==> config.mk <==
export PLATFORM = asap7
export DESIGN_NAME = fetch_bp_bid_alloc
export DESIGN_NICKNAME = d
export VERILOG_FILES = /design/src/rtl/fetch_bp_bid_alloc.sv
export SDC_FILE = /design/constraint.sdc
export NUM_CORES = 1
export LEC_CHECK = 0
export BUFFER_PORTS_ARGS = -buffer_cell BUFx2_ASAP7_75t_R
export CORE_UTILIZATION = 32
export CORNER = TC
export CTS_BUF_LIST = BUFx4_ASAP7_75t_R
export DETAILED_ROUTE_END_ITERATION = 8
export MAX_ROUTING_LAYER = M5
export PLACE_DENSITY_LB_ADDON = 0.15
export SLEW_MARGIN = 30
export SYNTH_ARGS = -nofsm -noshare
export SYNTH_HDL_FRONTEND = slang
export SYNTH_SLANG_ARGS = --single-unit
==> constraint.sdc <==
# times in ps, capacitances in fF
create_clock -name clk -period 900 [get_ports clk]
set_input_delay 180 -clock clk [delete_from_list [all_inputs] [get_ports clk]]
set_output_delay 180 -clock clk [all_outputs]
set_load 2 [all_outputs]
==> src/rtl/fetch_bp_bid_alloc.sv <==
// Purpose: allocates branch IDs from an 8-slot in-order window and emits the prediction record.
// Latency: the prediction record appears exactly 1 cycle after an accepted request.
// Backpressure: o_fp_ready drops when the window is full, during cooldown, or on a same-cycle override.
module fetch_bp_bid_alloc #(
  parameter bit COOLDOWN_BLOCK = 1'b1,
  parameter int SLOTS_LOG2     = 3
) (
  input  logic                  clk,
  input  logic                  resetn,
  // Fetch-side prediction requests
  input  logic                  i_fp_valid,
  input  logic [31:0]           i_fp_pc,
  input  logic                  i_fp_taken,
  input  logic                  i_fp_hit,
  input  logic [31:0]           i_fp_target,
  output logic                  o_fp_ready,
  output logic [SLOTS_LOG2:0]   o_fp_bid,
  // Registered prediction record
  output logic                  o_bp_valid,
  output logic [SLOTS_LOG2:0]   o_bp_bid,
  output logic                  o_bp_taken,
  output logic                  o_bp_hit,
  output logic [31:0]           o_bp_target,
  // Commit / override from the result table
  input  logic                  i_bc_valid,
  input  logic [SLOTS_LOG2:0]   i_bc_bid,
  input  logic                  i_bco_valid,
  input  logic                  i_bco_cooldown,
  // Window status
  output logic                  o_head_valid,
  output logic [SLOTS_LOG2:0]   o_head_bid,
  output logic [31:0]           o_head_pc,
  output logic [SLOTS_LOG2:0]   o_inflight,
  output logic                  o_err_order
);

  localparam int                  SLOTS   = 1 << SLOTS_LOG2;
  localparam logic [SLOTS_LOG2:0] BID_ONE = {{SLOTS_LOG2{1'b0}}, 1'b1};

  // Pointers carry one extra wrap bit so full and empty are distinguishable.
  logic [SLOTS_LOG2:0] head_q, head_d;
  logic [SLOTS_LOG2:0] tail_q, tail_d;
  logic                err_q, err_d;

  logic                bp_valid_q;
  logic [SLOTS_LOG2:0] bp_bid_q;
  logic                bp_taken_q;
  logic                bp_hit_q;
  logic [31:0]         bp_target_q;

  logic [31:0]         pc_mem [SLOTS];

  logic empty;
  logic full;
  logic ovr;
  logic fire;
  logic order_bad;

  assign empty = (tail_q == head_q);
  assign full  = (tail_q[SLOTS_LOG2-1:0] == head_q[SLOTS_LOG2-1:0]) &&
                 (tail_q[SLOTS_LOG2] != head_q[SLOTS_LOG2]);

  // Override only counts when qualified by a commit.
  assign ovr = i_bc_valid & i_bco_valid;

  // A same-cycle commit does not relieve full: ready depends on registered pointers only.
  assign o_fp_ready = ~full & ~(COOLDOWN_BLOCK & i_bco_cooldown) & ~ovr;
  assign fire       = i_fp_valid & o_fp_ready;

  // Commits must retire strictly in order from a non-empty window.
  assign order_bad = i_bc_valid & (empty | (i_bc_bid != head_q));

  assign o_fp_bid     = tail_q;
  assign o_head_valid = ~empty;
  assign o_head_bid   = head_q;
  assign o_head_pc    = pc_mem[head_q[SLOTS_LOG2-1:0]];
  assign o_inflight   = tail_q - head_q;
  assign o_err_order  = err_q;

  assign o_bp_valid  = bp_valid_q;
  assign o_bp_bid    = bp_bid_q;
  assign o_bp_taken  = bp_taken_q;
  assign o_bp_hit    = bp_hit_q;
  assign o_bp_target = bp_target_q;

  // Next pointers: an override rewinds both pointers past the overriding branch,
  // otherwise allocation moves the tail and a commit on a non-empty window moves the head.
  always_comb begin
    head_d = head_q;
    tail_d = tail_q;
    err_d  = err_q | order_bad;
    if (ovr) begin
      head_d = i_bc_bid + BID_ONE;
      tail_d = i_bc_bid + BID_ONE;
    end else begin
      if (fire) begin
        tail_d = tail_q + BID_ONE;
      end
      if (i_bc_valid && !empty) begin
        head_d = head_q + BID_ONE;
      end
    end
  end

  // Pointer and sticky error state.
  always_ff @(posedge clk or negedge resetn) begin
    if (!resetn) begin
      head_q <= '0;
      tail_q <= '0;
      err_q  <= 1'b0;
    end else begin
      head_q <= head_d;
      tail_q <= tail_d;
      err_q  <= err_d;
    end
  end

  // Prediction record: valid pulses for one cycle per accepted request, data fields hold.
  always_ff @(posedge clk or negedge resetn) begin
    if (!resetn) begin
      bp_valid_q  <= 1'b0;
      bp_bid_q    <= '0;
      bp_taken_q  <= 1'b0;
      bp_hit_q    <= 1'b0;
      bp_target_q <= '0;
    end else begin
      bp_valid_q <= fire;
      if (fire) begin
        bp_bid_q    <= tail_q;
        bp_taken_q  <= i_fp_taken;
        bp_hit_q    <= i_fp_hit;
        bp_target_q <= i_fp_target;
      end
    end
  end

  // Branch PC storage per slot; contents are meaningless until written, so no reset.
  always_ff @(posedge clk) begin
    if (fire) begin
      pc_mem[tail_q[SLOTS_LOG2-1:0]] <= i_fp_pc;
    end
  end

endmodule

==> asap7_excerpts/config.mk <==
# Excerpt of asap7/config.mk
# The design's config.mk overrides what is set with ?=.
export DONT_USE_CELLS          = *x1p*_ASAP7* *xp*_ASAP7*
export DONT_USE_CELLS          += SDF* ICG*
export MIN_ROUTING_LAYER       ?= M2
export MIN_CLK_ROUTING_LAYER   ?= M4
export MAX_ROUTING_LAYER       ?= M7
==> asap7_excerpts/tech.lef <==
# Excerpt of asap7/lef/asap7_tech_1x_201209.lef
LAYER M1
  TYPE ROUTING ;
  DIRECTION VERTICAL ;
  PITCH 0.036 ;
  WIDTH 0.018 ;
END M1
LAYER M2
  TYPE ROUTING ;
  DIRECTION HORIZONTAL ;
  WIDTH 0.018 ;
  PITCH 0.045 0.036 ;
END M2
LAYER M3
  TYPE ROUTING ;
  DIRECTION VERTICAL ;
  PITCH 0.036 ;
  WIDTH 0.018 ;
END M3
LAYER M4
  TYPE ROUTING ;
  DIRECTION HORIZONTAL ;
  PITCH 0.048 ;
  WIDTH 0.024 ;
END M4
LAYER M5
  TYPE ROUTING ;
  DIRECTION VERTICAL ;
  PITCH 0.048 ;
  WIDTH 0.024 ;
END M5
LAYER M6
  TYPE ROUTING ;
  DIRECTION HORIZONTAL ;
  PITCH 0.064 ;
  WIDTH 0.032 ;
END M6
LAYER M7
  TYPE ROUTING ;
  DIRECTION VERTICAL ;
  PITCH 0.064 ;
  WIDTH 0.032 ;
  TYPE ROUTING ;
  DIRECTION VERTICAL ;
END M7
# Excerpt of asap7/lef/asap7sc7p5t_28_R_1x_220121a.lef
SITE asap7sc7p5t
  CLASS CORE ;
  SIZE 0.054 BY 0.270 ;
END asap7sc7p5t
==> asap7_excerpts/setRC.tcl <==
# Excerpt of asap7/setRC.tcl
# kohm/um and fF/um, for estimates until the routed wires are extracted.
set_layer_rc -layer M2 -resistance 4.62311E-02 -capacitance 1.84542E-01
set_layer_rc -layer M3 -resistance 3.63251E-02 -capacitance 1.53955E-01
set_layer_rc -layer M4 -resistance 2.03083E-02 -capacitance 1.89434E-01
set_layer_rc -layer M5 -resistance 1.93005E-02 -capacitance 1.71593E-01
set_layer_rc -layer M6 -resistance 1.18619E-02 -capacitance 1.76146E-01
set_layer_rc -layer M7 -resistance 1.25311E-02 -capacitance 1.47030E-01
set_wire_rc -signal -resistance 3.23151E-02 -capacitance 1.73323E-01
set_wire_rc -clock -resistance 5.13971E-02 -capacitance 1.44549E-01
==> asap7_excerpts/cells.lib <==
/* Excerpt of the cell library that the flow read, with its values unchanged. Cells: for some kinds
   of gate, the type with the most total area after synthesis of the first run. Some cells of the
   worst setup path after layout of the first run are included. Delay tables are given for some arcs
   of that path. Where several tables fit an arc's edges, the slowest sets its delay; tables that
   set no delay on this path are left out. Units and nominal conditions, the same in each file, are
   given once. Everything else is left out. */
/* asap7/lib/NLDM/asap7sc7p5t_OA_RVT_TT_nldm_211120.lib.gz */
library (asap7sc7p5t_OA_RVT_TT_nldm_211120) {
  delay_model : table_lookup;
  capacitive_load_unit (1,ff);
  leakage_power_unit : "1pW";
  time_unit : "1ps";
  voltage_unit : "1V";
  input_threshold_pct_fall : 50;
  input_threshold_pct_rise : 50;
  nom_temperature : 25;
  nom_voltage : 0.7;
  output_threshold_pct_fall : 50;
  output_threshold_pct_rise : 50;
  slew_lower_threshold_pct_fall : 10;
  slew_lower_threshold_pct_rise : 10;
  slew_upper_threshold_pct_fall : 90;
  slew_upper_threshold_pct_rise : 90;
  operating_conditions (PVT_0P7V_25C) {
    process : 1;
    temperature : 25;
    voltage : 0.7;
  }
  lu_table_template (delay_template_7x7_x1) {
    variable_1 : input_net_transition;
    variable_2 : total_output_net_capacitance;
  }
  cell (OA21x2_ASAP7_75t_R) {
    area : 0.10206;
    leakage_power () {
      value : 177.822;
    }
    pin (Y) {
      direction : output;
      function : "(A1 * B) + (A2 * B)";
      timing () {
        related_pin : "B";
        timing_sense : positive_unate;
        timing_type : combinational;
        when : "(A1 * !A2)";
        cell_fall (delay_template_7x7_x1) {
          index_1 ("5, 10, 20, 40, 80, 160, 320");
          index_2 ("1.44, 2.88, 5.76, 11.52, 23.04, 46.08, 92.16");
          values ( \
            "16.9089, 19.8966, 25.0504, 34.6623, 53.4749, 90.9577, 165.795", \
            "18.7101, 21.695, 26.8477, 36.534, 55.3382, 92.8392, 167.642", \
            "22.3075, 25.2924, 30.4652, 40.0904, 58.9273, 96.4172, 171.268", \
            "28.3945, 31.4929, 36.7573, 46.3906, 65.257, 102.726, 177.593", \
            "36.7889, 40.1235, 45.6043, 55.4034, 74.2957, 111.751, 186.578", \
            "48.1863, 51.918, 57.7729, 67.7989, 86.6876, 124.128, 198.964", \
            "63.6884, 67.9923, 74.4557, 84.8882, 103.901, 141.344, 216.153" \
          );
        }
      }
    }
    pin (A1) {
      direction : input;
      capacitance : 0.554684;
    }
    pin (A2) {
      direction : input;
      capacitance : 0.584891;
    }
    pin (B) {
      direction : input;
      capacitance : 0.572654;
    }
  }
}
/* asap7/lib/NLDM/asap7sc7p5t_SEQ_RVT_TT_nldm_220123.lib */
library (asap7sc7p5t_SEQ_RVT_TT_nldm_220123) {
  cell (DFFHQNx1_ASAP7_75t_R) {
    area : 0.2916;
    leakage_power () {
      value : 229.737;
    }
    pin (QN) {
      direction : output;
      function : "IQN";
    }
    pin (CLK) {
      direction : input;
      capacitance : 0.474736;
    }
    pin (D) {
      direction : input;
      capacitance : 0.558822;
    }
    ff (IQN,IQNN) {
      clocked_on : "CLK";
      next_state : "!D";
    }
  }
}
/* asap7/lib/NLDM/asap7sc7p5t_SIMPLE_RVT_TT_nldm_211120.lib.gz */
library (asap7sc7p5t_SIMPLE_RVT_TT_nldm_211120) {
  lu_table_template (delay_template_7x7_x1) {
    variable_1 : input_net_transition;
    variable_2 : total_output_net_capacitance;
  }
  cell (NAND2x1_ASAP7_75t_R) {
    area : 0.08748;
    leakage_power () {
      value : 91.2355;
    }
    pin (Y) {
      direction : output;
      function : "(!A) + (!B)";
    }
    pin (A) {
      direction : input;
      capacitance : 0.990183;
    }
    pin (B) {
      direction : input;
      capacitance : 0.990331;
    }
  }
  cell (OR3x1_ASAP7_75t_R) {
    area : 0.08748;
    pin (Y) {
      direction : output;
      function : "(A) + (B) + (C)";
      timing () {
        related_pin : "C";
        timing_sense : positive_unate;
        timing_type : combinational;
        cell_fall (delay_template_7x7_x1) {
          index_1 ("5, 10, 20, 40, 80, 160, 320");
          index_2 ("0.72, 1.44, 2.88, 5.76, 11.52, 23.04, 46.08");
          values ( \
            "27.9606, 31.5357, 37.4773, 47.77, 66.8839, 104.335, 178.991", \
            "29.074, 32.6708, 38.621, 48.8835, 68.0187, 105.477, 180.134", \
            "31.1625, 34.7543, 40.6799, 50.9759, 70.111, 107.56, 182.219", \
            "34.8504, 38.4776, 44.4442, 54.7112, 73.8859, 111.315, 185.969", \
            "40.131, 43.9123, 50.0861, 60.5315, 79.814, 117.305, 191.944", \
            "47.9471, 51.9898, 58.5046, 69.3361, 88.8213, 126.511, 201.259", \
            "60.1479, 64.6324, 71.6151, 82.9485, 102.859, 140.383, 215.225" \
          );
        }
      }
    }
    pin (A) {
      direction : input;
      capacitance : 0.591509;
    }
    pin (B) {
      direction : input;
      capacitance : 0.553062;
    }
    pin (C) {
      direction : input;
      capacitance : 0.553348;
    }
  }
}
Cells and area after synthesis of the first run, for the excerpt's cell types
{"lib_cell": "DFFHQNx1", "n": 256, "area_um2": 74.650}
{"lib_cell": "NAND2x1", "n": 294, "area_um2": 25.719}
{"lib_cell": "OA21x2", "n": 228, "area_um2": 23.270}
{"lib_cell": "OR3x1", "n": 41, "area_um2": 3.587}
{"lib_cell": "other types (28)", "n": 775, "area_um2": 82.931}
{"lib_cell": "all cells", "n": 1594, "area_um2": 210.156}

Cell delays on the worst setup path of the routed design of the first run
Extracted parasitics: loads include the wires, and delays are computed at the effective capacitance, not at the whole load.
{"block": "layout_launch", "path_kind": "register -> output", "launch_clock_arrival_ps": 103.3}
{"lib_cell": "DFFASRHQNx1", "arc": "CLK->QN", "edge_in_out": "rise->fall", "wire_delay_in_ps": 0.0, "input_slew_ps": 17.2, "fanout": 2, "output_load_fF": 2.50, "arc_delay_ps": 68.9}
{"lib_cell": "BUFx6f", "arc": "A->Y", "edge_in_out": "fall->fall", "wire_delay_in_ps": 0.1, "input_slew_ps": 35.9, "fanout": 30, "output_load_fF": 28.77, "arc_delay_ps": 33.2}
{"lib_cell": "BUFx24", "arc": "A->Y", "edge_in_out": "fall->fall", "wire_delay_in_ps": 1.7, "input_slew_ps": 44.7, "fanout": 45, "output_load_fF": 39.61, "arc_delay_ps": 40.0}
{"lib_cell": "BUFx24", "arc": "A->Y", "edge_in_out": "fall->fall", "wire_delay_in_ps": 4.1, "input_slew_ps": 30.4, "fanout": 50, "output_load_fF": 42.95, "arc_delay_ps": 33.7}
{"lib_cell": "OA211x2", "arc": "C->Y", "edge_in_out": "fall->fall", "wire_delay_in_ps": 38.0, "input_slew_ps": 121.0, "fanout": 1, "output_load_fF": 0.82, "arc_delay_ps": 73.7}
{"lib_cell": "OR3x1", "arc": "C->Y", "edge_in_out": "fall->fall", "wire_delay_in_ps": 0.1, "input_slew_ps": 16.3, "fanout": 1, "output_load_fF": 0.64, "arc_delay_ps": 30.0}
{"lib_cell": "OA21x2", "arc": "B->Y", "edge_in_out": "fall->fall", "wire_delay_in_ps": 0.0, "input_slew_ps": 14.4, "fanout": 1, "output_load_fF": 1.43, "arc_delay_ps": 20.2}
{"lib_cell": "BUFx2", "arc": "A->Y", "edge_in_out": "fall->fall", "wire_delay_in_ps": 0.3, "input_slew_ps": 12.4, "fanout": 1, "output_load_fF": 2.22, "arc_delay_ps": 22.6}
{"block": "layout_capture", "arrival_ps": 470.1, "required_time_ps": 720.0, "path_slack_ps": 249.9}

==> results of run 1 <==
==> layout make-up <==
| type | count | area share, % |
|---|---|---|
| clock buffers | 92 | 4.02 |
| clock inverters | 11 | 0.300 |
| inverters | 153 | 2.92 |
| multi-input cells | 1016 | 42.1 |
| flip-flops and latches | 304 | 39.8 |
| well taps | 236 | 2.95 |
| tie cells | 48 | 0.899 |
| repair buffers | 185 | 7.00 |
==> through the flow <==
step | total power, uW | util, % | worst slack (ps)
global placement | 1850 | 33.9 | 368
global route | 2270 | 35.9 | 213
CTS | 2180 | 35.6 | 249
finish | 2180 | 35.9 | 250
detailed placement | 1850 | 34.0 | 370
floorplan | 1690 | - | 441
==> routing by layer <==
layer  up-vias  wire (um)  track usage, %  part of all wire [%]
M1        5513          -               -                     -
M5           0        186            1.99                   4.0
M3         536       2080            13.9                    45
M2        7788       2060            17.7                    44
M6           0          0               -                     0
M7           -          0               -                     0
M4         178        353            2.39                   7.5
==> worst min path at each step <==
stage           startpoint     endpoint  slack (ps)  depth (start not counted)
2_1_floorplan  o_err_order  o_err_order          54                          1
3_3_place_gp   o_err_order  o_err_order          56                          1
3_5_place_dp   o_err_order  o_err_order          56                          1
4_1_cts        o_err_order  o_err_order          56                          1
5_1_grt        o_err_order  o_err_order          58                          1
6_report       o_err_order  o_err_order          55                          1
==> worst max-delay path, delay by kind of cell (launching register included) <==
| family | cells | cell delay (ps) |
|---|---|---|
| AOI/OAI and AO/OA | 2 | 94 |
| and+or+nand+nor | 1 | 30 |
| DFF | 1 | 69 |
| buffers and inverters | 4 | 129 |
==> logic make-up after synthesis <==
| logic type | count (synthesis) | share of synthesized area [%] |
|---|---|---|
| fa+ha+maj | 2 | 0.194 |
| xor+xnor | 18 | 1.39 |
| simple gates | 492 | 20.6 |
| compound gates | 504 | 24.6 |
| other cells | 1 | 0.0208 |
| flops | 304 | 44.2 |
| buf+inv | 273 | 9.00 |
==> sequential cells by signal, summed over array words and instances (netlist names) <==
name         flops
o_head_bid       4
pc_mem         256
o_bp_taken       1
o_bp_target     32
o_bp_valid       1
o_bp_bid         4
o_err_order      1
o_fp_bid         4
o_bp_hit         1
==> report_power, final <==
group,switching (uW),total [uW],internal (uW)
combinational,429,989,560
clock,154,337,183
sequential,131,852,721
==> Yosys cell counts, types with 2 or more instances <==
library cell and count:
OR4x1 4, XNOR2x2 6, INVx1 151, OA211x2 96, FAx1 2, BUFx6f 14
OR3x1 41, BUFx3 29, XNOR2x1 3, AOI22x1 4, BUFx12f 9, BUFx2 62
AND5x1 2, OAI21x1 38, NOR2x1 68, OA21x2 228, DFFASRHQNx1 48, BUFx4f 6
AND2x2 39, DFFHQNx1 256, AO22x1 3, OR2x2 36, OR5x1 3, NAND2x1 294
AND3x1 4, AO21x1 134, XOR2x2 9
==> summary.txt, run 1 <==
Power and ir drop
  – Peak supply drop: 1.82 mV
  – PD cells: 9330 nW/um^2
  – Static Leak: 0.189 uW

Synth
  – Yosys top cell by area: DFFHQNx1
  – Post-Syn Area: 210 sq um
  – Fraction of registers with async set or reset after synthesis: 15.8%
  – Post-synthesis sequential element count: 304
  – Flip-flop cell with the highest count after synthesis: DFFHQNx1
  – Number of cells produced by synthesis: 1,594
  – Sequential fraction of the synthesis area: 44.2%
  – Number of warnings issued by yosys: 1
  – Library cells used by synthesis: 32
  – Synth area leaders: DFFHQNx1, NAND2x1, OA21x2
  – Share of the synthesized area in the top cell type: 35.5%
  – Average footprint of a synthesized cell: 0.132 sq um

Critical path
  – Worst endpoint required time: 720 ps
  – Startpoint of the worst-slack reg-to-reg timing path: o_head_bid[0]
  – Origin of the worst setup path: o_head_bid[0]
  – Destination of the worst register-to-register timing path: pc_mem[0][27]
  – Endpoint kind of the worst setup timing path: primary output
  – Slack of the worst reg-to-reg path: 452 ps
  – Cell Chain, Critical Path: BUFx6f -> BUFx24 -> BUFx24 -> OA211x2 -> OR3x1 -> OA21x2 -> BUFx2
  – Largest stage delay on the critical path: 74 ps
  – Setup CP Type: reg2out
  – Critical Path Sink: o_head_pc[24]
  – Critical path launch point type: flip-flop
  – Cells on worst reg2reg path: 8
  – Biggest fanout along the worst timing path: 50
  – Crit-path most repeated cell: BUFx24
  – Slowest stage cell on the critical path: OA211x2
  – Critical Path AT: 470 ps

GRT
  – GRT Util Overall: 9.55%
  – Wire length of the first global-routing pass: 7180 um
  – Vias in the first global route: 12,958
  – Final global-route overflow total: 0
  – Maximum number of pins on one net before global-route repair: 172

Timing
  – Number of hold violations in the final report: 0
  – Slew at the pin closest to its max-slew limit: 193 ps
  – Setup repair after global routing missed its margin: false
  – Worst slew margin relative to its limit: 39.7%
  – Final critical-path share of the clock period: 72.2%
  – Count of final max-slew check failures: 0
  – Setup TNS: 0 ps
  – Time the worst path needs with I/O delays and setup: 650 ps
  – Worst hold slack across all endpoints: 55.1 ps
  – Fmax: 1540 MHz
  – Final-report setup violation count: 0
  – Skew final: 9.04 ps

Worst hold path
  – Type of the worst min-delay path: reg2reg

Layout
  – Area occupied by multi-input gates: 98.4 sq um
  – Final-layout fill cell count: 3,173
  – Syn-to-layout area delta: 11.1%
  – Most used cells in the layout excluding fill and tap cells: NAND2x1, DFFHQNx1, OA21x2
  – Ant diodes: 0
  – Final non-filler cell area: 233 sq um
  – Fraction of layout instances using a drive strength above 1: 39.1%
  – Final std cells w/o fill: 2,045
  – Leading cell type in the layout, fill and taps excluded: NAND2x1
  – Register area: 92.8 sq um
  – Total number of nets in the final design: 1,842

Floorplanning
  – Number of core rows: 94
  – Die width: 27.6 um
  – Initial cell density of the core: 32.4%
  – Standard cell core area: 650 sq um
  – Overall die area: 763 sq um
  – Die height: 27.6 um
  – Ports placed on the boundary: 162

Clock network
  – Number of buffers created by CTS: 56
  – Source-to-sink clock delay at the later pin of the worst-skew pair: 106 ps
  – H-tree lvl count: 2
  – Cell at the root of the clock tree: BUFx4
  – Maximum buffer depth of the clock tree: 3
  – Post-CTS setup-driven buffer insertion count: 0
  – Hold buffer count at CTS: 0
  – Count of instances resized after the clock tree is built: 0
  – CTS tree: built
  – Clk sinks: 304
  – Worst-path clk slew: 18 ps

Place
  – Count of buffers inserted at the top-level ports: 161
  – HPWL Detailed: 2720 um
  – DP Cell Count: 1,936
  – Instance area after placement: 221 sq um
  – Routability congestion estimate from global placement: 0.570

Routing
  – Detailed Route Iter0 Violations: 241
  – Antenna Violating Nets Remaining: 0
  – Wirelength, routed: 4680 um
  – Via-per-instance ratio: 6.85
  – Total DRC errors in the routed layout: 0
  – WL per Instance: 2.29 um
  – Via count: 14,015
  – DRT Pass-1 Iters: 5

Run
  – Max-cap viol count: 0

Status
  – Run status: finished clean
No activity file was read; power rests on OpenSTA's default activity.
==> run 2, diff against run 1 <==
==> constraint.sdc (replaced) <==
# times in ps, capacitances in fF
create_clock -name clk -period 670 [get_ports clk]
set_input_delay 134 -clock clk [delete_from_list [all_inputs] [get_ports clk]]
set_output_delay 134 -clock clk [all_outputs]
set_load 2 [all_outputs]
==> summary.txt, run 2 (synthesis results as in run 1) <==
Timing
  – Time the worst path needs with I/O delays and setup: 610 ps
  – Skew final: 7.62 ps (-1.43 ps)
  – Fmax: 1640 MHz
  – Final critical-path share of the clock period: 91.0%
  – Worst slew margin relative to its limit: 35.3% (-4.4 points)
  – Slew at the pin closest to its max-slew limit: 207 ps (+14.0 ps)
  – Worst hold slack across all endpoints: 35.2 ps (-19.9 ps)
  – Number of hold violations in the final report: 0 (unchanged)
  – Setup TNS: 0 ps (unchanged)
  – Setup repair after global routing missed its margin: false
  – Count of final max-slew check failures: 0 (unchanged)
  – Final-report setup violation count: 0 (unchanged)

Critical path
  – Destination of the worst register-to-register timing path: pc_mem[2][16]
  – Startpoint of the worst-slack reg-to-reg timing path: o_head_bid[1]
  – CP top delay family: buffers and inverters
  – Crit-path most repeated cell: BUFx24
  – Critical Path AT: 476 ps (+6 ps)
  – Slowest stage cell on the critical path: DFFASRHQNx1
  – Number of buffer and inverter instances along the worst setup path: 4 (unchanged)
  – Slack of the worst reg-to-reg path: 227 ps (-225 ps)
  – Endpoint kind of the worst setup timing path: primary output
  – Critical path launch point type: flip-flop
  – Cells on worst reg2reg path: 7 (-1)
  – Largest stage delay on the critical path: 72 ps (about the same)
  – Worst endpoint required time: 536 ps (-184 ps)
  – Biggest fanout along the worst timing path: 66 (+32%)
  – Cell Chain, Critical Path: BUFx10 -> BUFx24 -> BUFx24 -> OA211x2 -> OR3x1 -> OA21x2 -> BUFx2
  – Setup CP Type: reg2out

Clock network
  – Count of instances resized after the clock tree is built: 0 (unchanged)
  – Post-CTS setup-driven buffer insertion count: 0 (unchanged)
  – Maximum buffer depth of the clock tree: 3 (unchanged)
  – H-tree lvl count: 2 (unchanged)
  – Worst-path clk slew: 18 ps (about the same)
  – Clk sinks: 304 (unchanged)
  – Number of buffers created by CTS: 56 (unchanged)
  – Hold buffer count at CTS: 0 (unchanged)
  – CTS tree: built
  – Cell at the root of the clock tree: BUFx4
  – Source-to-sink clock delay at the later pin of the worst-skew pair: 104 ps (-2 ps)

GRT
  – GRT Util Overall: 9.38% (-0.17 points)
  – Final global-route overflow total: 0 (unchanged)
  – Vias in the first global route: 12,655 (-2.3%)
  – Maximum number of pins on one net before global-route repair: 172 (unchanged)
  – Wire length of the first global-routing pass: 7010 um (-2.4%)

Layout
  – Final non-filler cell area: 233 sq um (-0.18%)
  – Register area: 92.8 sq um (unchanged)
  – Ant diodes: 0 (unchanged)
  – Leading cell type in the layout, fill and taps excluded: NAND2x1
  – Total number of nets in the final design: 1,846 (+0.22%)
  – Area occupied by multi-input gates: 98.4 sq um (unchanged)
  – Flip-flop count of the largest register, all copies and words added: 256 (unchanged)
  – Most used cells in the layout excluding fill and tap cells: NAND2x1, DFFHQNx1, OA21x2
  – Syn-to-layout area delta: 10.9%
  – Fraction of layout instances using a drive strength above 1: 38.9% (-0.24 points)
  – Final-layout fill cell count: 3,211 (+1.2%)

Floorplanning
  – Standard cell core area: 650 sq um (unchanged)
  – Overall die area: 763 sq um (unchanged)
  – Die height: 27.6 um (unchanged)
  – Die width: 27.6 um (unchanged)
  – Initial cell density of the core: 32.4% (unchanged)
  – Ports placed on the boundary: 162 (unchanged)
  – Number of core rows: 94 (unchanged)

Routing
  – Via count: 13,942 (-0.52%)
  – Total DRC errors in the routed layout: 0 (unchanged)
  – DRT Pass-1 Iters: 4 (-1)
  – Antenna Violating Nets Remaining: 0 (unchanged)
  – Via-per-instance ratio: 6.84 (-0.18%)
  – Wirelength, routed: 4650 um (-0.71%)
  – WL per Instance: 2.28 um (-0.36%)
  – Detailed Route Iter0 Violations: 226 (-6.2%)

Place
  – Count of buffers inserted at the top-level ports: 161 (unchanged)
  – Routability congestion estimate from global placement: 0.575 (+0.88%)
  – HPWL Detailed: 2740 um (+0.81%)
  – Instance area after placement: 221 sq um (unchanged)

Power and ir drop
  – Power after layout: 2900 uW (+33%)
  – Static Leak: 0.190 uW (about the same)
  – Peak supply drop: 2.14 mV (+18%)
  – PD cells: 12,400 nW/um^2 (+33%)

Status
  – Run status: finished clean

Run
  – Max-cap viol count: 0 (unchanged)

Worst hold path
  – Type of the worst min-delay path: in2async
-- run 2: layout make-up --
class | instances | area share (%)
clock buffers | 84 | 3.68
clock inverters | 8 | 0.206
inverters | 153 | 2.92
multi-input cells | 1016 | 42.2
flip-flops and latches | 304 | 39.8
well taps | 236 | 2.95
tie cells | 48 | 0.901
repair buffers | 189 | 7.28
-- run 2: metrics by stage --
step	util [%]	setup WS [ps]	instances
final	35.9	60.3	2038
after global routing	35.9	23.2	2038
after CTS	35.4	89.2	2030
after detailed placement	34.0	164	1938
after global placement	34.0	166	1938
after floorplan	-	257	1641
-- run 2: worst max-delay path by stage --
stage	cells after the start	start	end	slack, ps
2_1_floorplan	6	o_head_bid[1]	o_inflight[3]	257
3_3_place_gp	7	o_head_bid[0]	o_fp_bid[0]	166
3_5_place_dp	7	o_head_bid[0]	o_fp_bid[0]	164
4_1_cts	5	o_head_bid[1]	o_head_pc[19]	89
5_1_grt	7	o_head_bid[1]	o_head_pc[19]	23
6_report	7	o_head_bid[1]	o_head_pc[19]	60
-- run 2: worst register-to-register path, delay by kind of cell (launching register included) --
kind | cells | stage delay, ps
DFF | 1 | 72
and+or+nand+nor | 3 | 189
xor gates and xnor gates | 1 | 40
buffers and inverters | 2 | 101
AOI/OAI and AO/OA | 1 | 24
-- run 2: power breakdown --
group          total, uW  internal [uW]  leakage, uW  switching [uW]
Combinational       1330            753        0.113             575
Sequential          1150            969       0.0656             178
Clock                422            224       0.0105             199
-- run 2: routing by layer --
metal  global-route usage [%]  share of wire (%)  routed length (um)
M5                       2.00                4.0                 188
M6                          -                  0                   0
M4                       2.28                7.8                 361
M3                       13.6                 44                2050
M7                          -                  0                   0
M2                       17.5                 44                2050
==> run 3, diff against run 2 <==
==> constraint.sdc (replaced) <==
# times in ps, capacitances in fF
create_clock -name clk -period 750 [get_ports clk]
set_input_delay 150 -clock clk [delete_from_list [all_inputs] [get_ports clk]]
set_output_delay 150 -clock clk [all_outputs]
set_load 2 [all_outputs]
==> summary.txt, run 3 (synthesis results as in run 1) <==
Timing
  – Setup TNS: 0 ps (unchanged)
  – Time the worst path needs with I/O delays and setup: 634 ps
  – Final critical-path share of the clock period: 84.5%
  – Skew final: 7.60 ps (-0.0199 ps)
  – Final-report setup violation count: 0 (unchanged)
  – Slew at the pin closest to its max-slew limit: 206 ps (-0.720 ps)
  – Setup repair after global routing missed its margin: false
  – Fmax: 1580 MHz
  – Count of final max-slew check failures: 0 (unchanged)
  – Worst slew margin relative to its limit: 35.5% (+0.22 points)
  – Number of hold violations in the final report: 0 (unchanged)
  – Worst hold slack across all endpoints: 54.3 ps (+19.1 ps)
  – Fin worst setup slack: 116 ps (+55.9 ps)

Routing
  – Antenna Violating Nets Remaining: 0 (unchanged)
  – Total DRC errors in the routed layout: 0 (unchanged)
  – Detailed Route Iter0 Violations: 215 (-4.9%)
  – Wirelength, routed: 4730 um (+1.7%)
  – WL per Instance: 2.32 um (+1.5%)
  – DRT Pass-1 Iters: 4 (unchanged)
  – Via count: 13,901 (-0.29%)
  – Via-per-instance ratio: 6.81 (-0.44%)

Critical path
  – Cell Chain, Critical Path: BUFx10 -> BUFx24 -> BUFx24 -> OA211x2 -> OR3x1 -> OA21x2 -> BUFx2
  – Largest stage delay on the critical path: 78 ps (+5 ps)
  – Endpoint kind of the worst setup timing path: primary output
  – CP top delay family: buffers and inverters
  – Number of buffer and inverter instances along the worst setup path: 4 (unchanged)
  – Critical path launch point type: flip-flop
  – Slowest stage cell on the critical path: OA211x2
  – Crit-path most repeated cell: BUFx24
  – Biggest fanout along the worst timing path: 90 (+36%)
  – Worst endpoint required time: 600 ps (+64 ps)
  – Setup CP Type: reg2out
  – Critical Path AT: 484 ps (+8 ps)

Place
  – Count of buffers inserted at the top-level ports: 161 (unchanged)
  – Dpl ws: 241 ps (+77.4 ps)
  – Routability congestion estimate from global placement: 0.570 (-0.84%)
  – HPWL Detailed: 2780 um (+1.2%)

Floorplanning
  – Initial cell density of the core: 32.4% (unchanged)
  – Ports placed on the boundary: 162 (unchanged)
  – Standard cell core area: 650 sq um (unchanged)
  – Overall die area: 763 sq um (unchanged)
  – Die width: 27.6 um (unchanged)
  – Die height: 27.6 um (unchanged)
  – Number of core rows: 94 (unchanged)

Power and ir drop
  – PD cells: 11,100 nW/um^2 (-10%)
  – Part of the total power dissipated in sequential elements: 39.5% (about the same)
  – Static Leak: 0.190 uW (+0.37%)
  – Peak supply drop: 2.68 mV (+25%)
  – Internal power of the cells: 1740 uW (-10%)
  – Switching part of the total: 32.9% (about the same)
  – Clock power frac: 14.9% (+0.3 points)
  – Switching power: 854 uW (-10%)
  – Comb pwr share: 45.5% (-0.3 points)

Clock network
  – Hold buffer count at CTS: 0 (unchanged)
  – Number of buffers created by CTS: 55 (-1.8%)
  – Post-CTS setup-driven buffer insertion count: 0 (unchanged)
  – H-tree lvl count: 2 (unchanged)
  – Source-to-sink clock delay at the later pin of the worst-skew pair: 102 ps (-2 ps)
  – Maximum buffer depth of the clock tree: 3 (unchanged)
  – Worst-path clk slew: 17 ps (about the same)
  – CTS tree: built
  – Count of instances resized after the clock tree is built: 0 (unchanged)
  – Clk sinks: 304 (unchanged)
  – Cell at the root of the clock tree: BUFx4

Layout
  – Total number of nets in the final design: 1,843 (-0.16%)
  – Ant diodes: 0 (unchanged)
  – Leading cell type in the layout, fill and taps excluded: NAND2x1
  – Most used cells in the layout excluding fill and tap cells: NAND2x1, DFFHQNx1, OA21x2
  – Fraction of layout instances using a drive strength above 1: 39.0% (+0.10 points)
  – Syn-to-layout area delta: 10.9% (about the same)
  – Final-layout fill cell count: 3,227 (+0.50%)
  – Area occupied by multi-input gates: 98.4 sq um (unchanged)
  – Register area: 92.8 sq um (unchanged)
  – Flip-flop count of the largest register, all copies and words added: 256 (unchanged)

Run
  – Max-cap viol count: 0 (unchanged)

Status
  – Run status: finished clean

GRT
  – Final global-route overflow total: 0 (unchanged)
  – GRT Util Overall: 9.57% (+0.18 points)
  – Maximum number of pins on one net before global-route repair: 172 (unchanged)
  – Wire length of the first global-routing pass: 7120 um (+1.6%)
  – Vias in the first global route: 12,627 (-0.22%)

Worst hold path
  – Type of the worst min-delay path: in2async
## run 3: cell count changes in the layout (fill, tap and decap cells not counted), sizes merged
| cell | delta |
|---|---|
| BUF | +3 |
## run 3: layout make-up
cell class | count | share of cell area [%]
Tap cell | 236 | 2.95
Tie cell | 48 | 0.901
Clock inverter | 8 | 0.200
Timing Repair Buffer | 187 | 7.12
Sequential cell | 304 | 39.8
Multi-Input combinational cell | 1016 | 42.2
Clock buffer | 89 | 3.90
Inverter | 153 | 2.92
## run 3: power groups by stage
stage	combinational, uW	clock, uW	sequential (uW)
2_1_floorplan	999	0	1020
3_3_place_gp	1170	0	1050
3_5_place_dp	1170	0	1050
4_1_cts	1180	398	1030
5_1_grt	1250	416	1040
6_report	1180	388	1030
## run 3: final timing paths
check                                    from         endpoint  slack (ps)  cells after the start
worst max-delay path            o_head_bid[1]     o_head_pc[7]         116                      7
worst min-delay path                   resetn  o_bp_target[29]          54                      1
worst max register to register  o_head_bid[0]      o_fp_bid[0]         242                      7
worst min register to register    o_bp_bid[0]      o_bp_bid[0]          56                      1
max in group asynchronous              resetn      o_fp_bid[3]         600                      3
min in group clk                  o_bp_bid[0]      o_bp_bid[0]          56                      1
## run 3: worst reg2reg max path: cells and delay by family, from the launching register on
family                 cells  stage delay, ps
AND/OR/NAND/NOR            2             143
XOR/XNOR                   2             112
AO/OA/AOI/OAI              1              19
buffers and inverters      2             153
flip-flops                 1              67
## run 3: stage by stage
stage / total power (uW) / std cells / cell area [sq um] / util, %
after floorplan: 2020 / 1641 / 212 / -
after global placement: 2220 / 1933 / 220 / 33.9
after detailed placement: 2220 / 1933 / 220 / 33.9
after CTS: 2610 / 2030 / 230 / 35.4
after global routing: 2710 / 2041 / 233 / 35.9
final: 2600 / 2041 / 233 / 35.9
## run 3: layer usage
metal / vias up / share of wire, % / global-route usage [%] / routed length [um]
M3: 547 / 45 / 14.0 / 2110
M1: 5508 / - / - / -
M5: 0 / 3.9 / 1.92 / 184
M4: 165 / 7.1 / 2.21 / 334
M6: 0 / 0 / - / 0
M7: - / 0 / - / 0
M2: 7681 / 44 / 17.9 / 2090
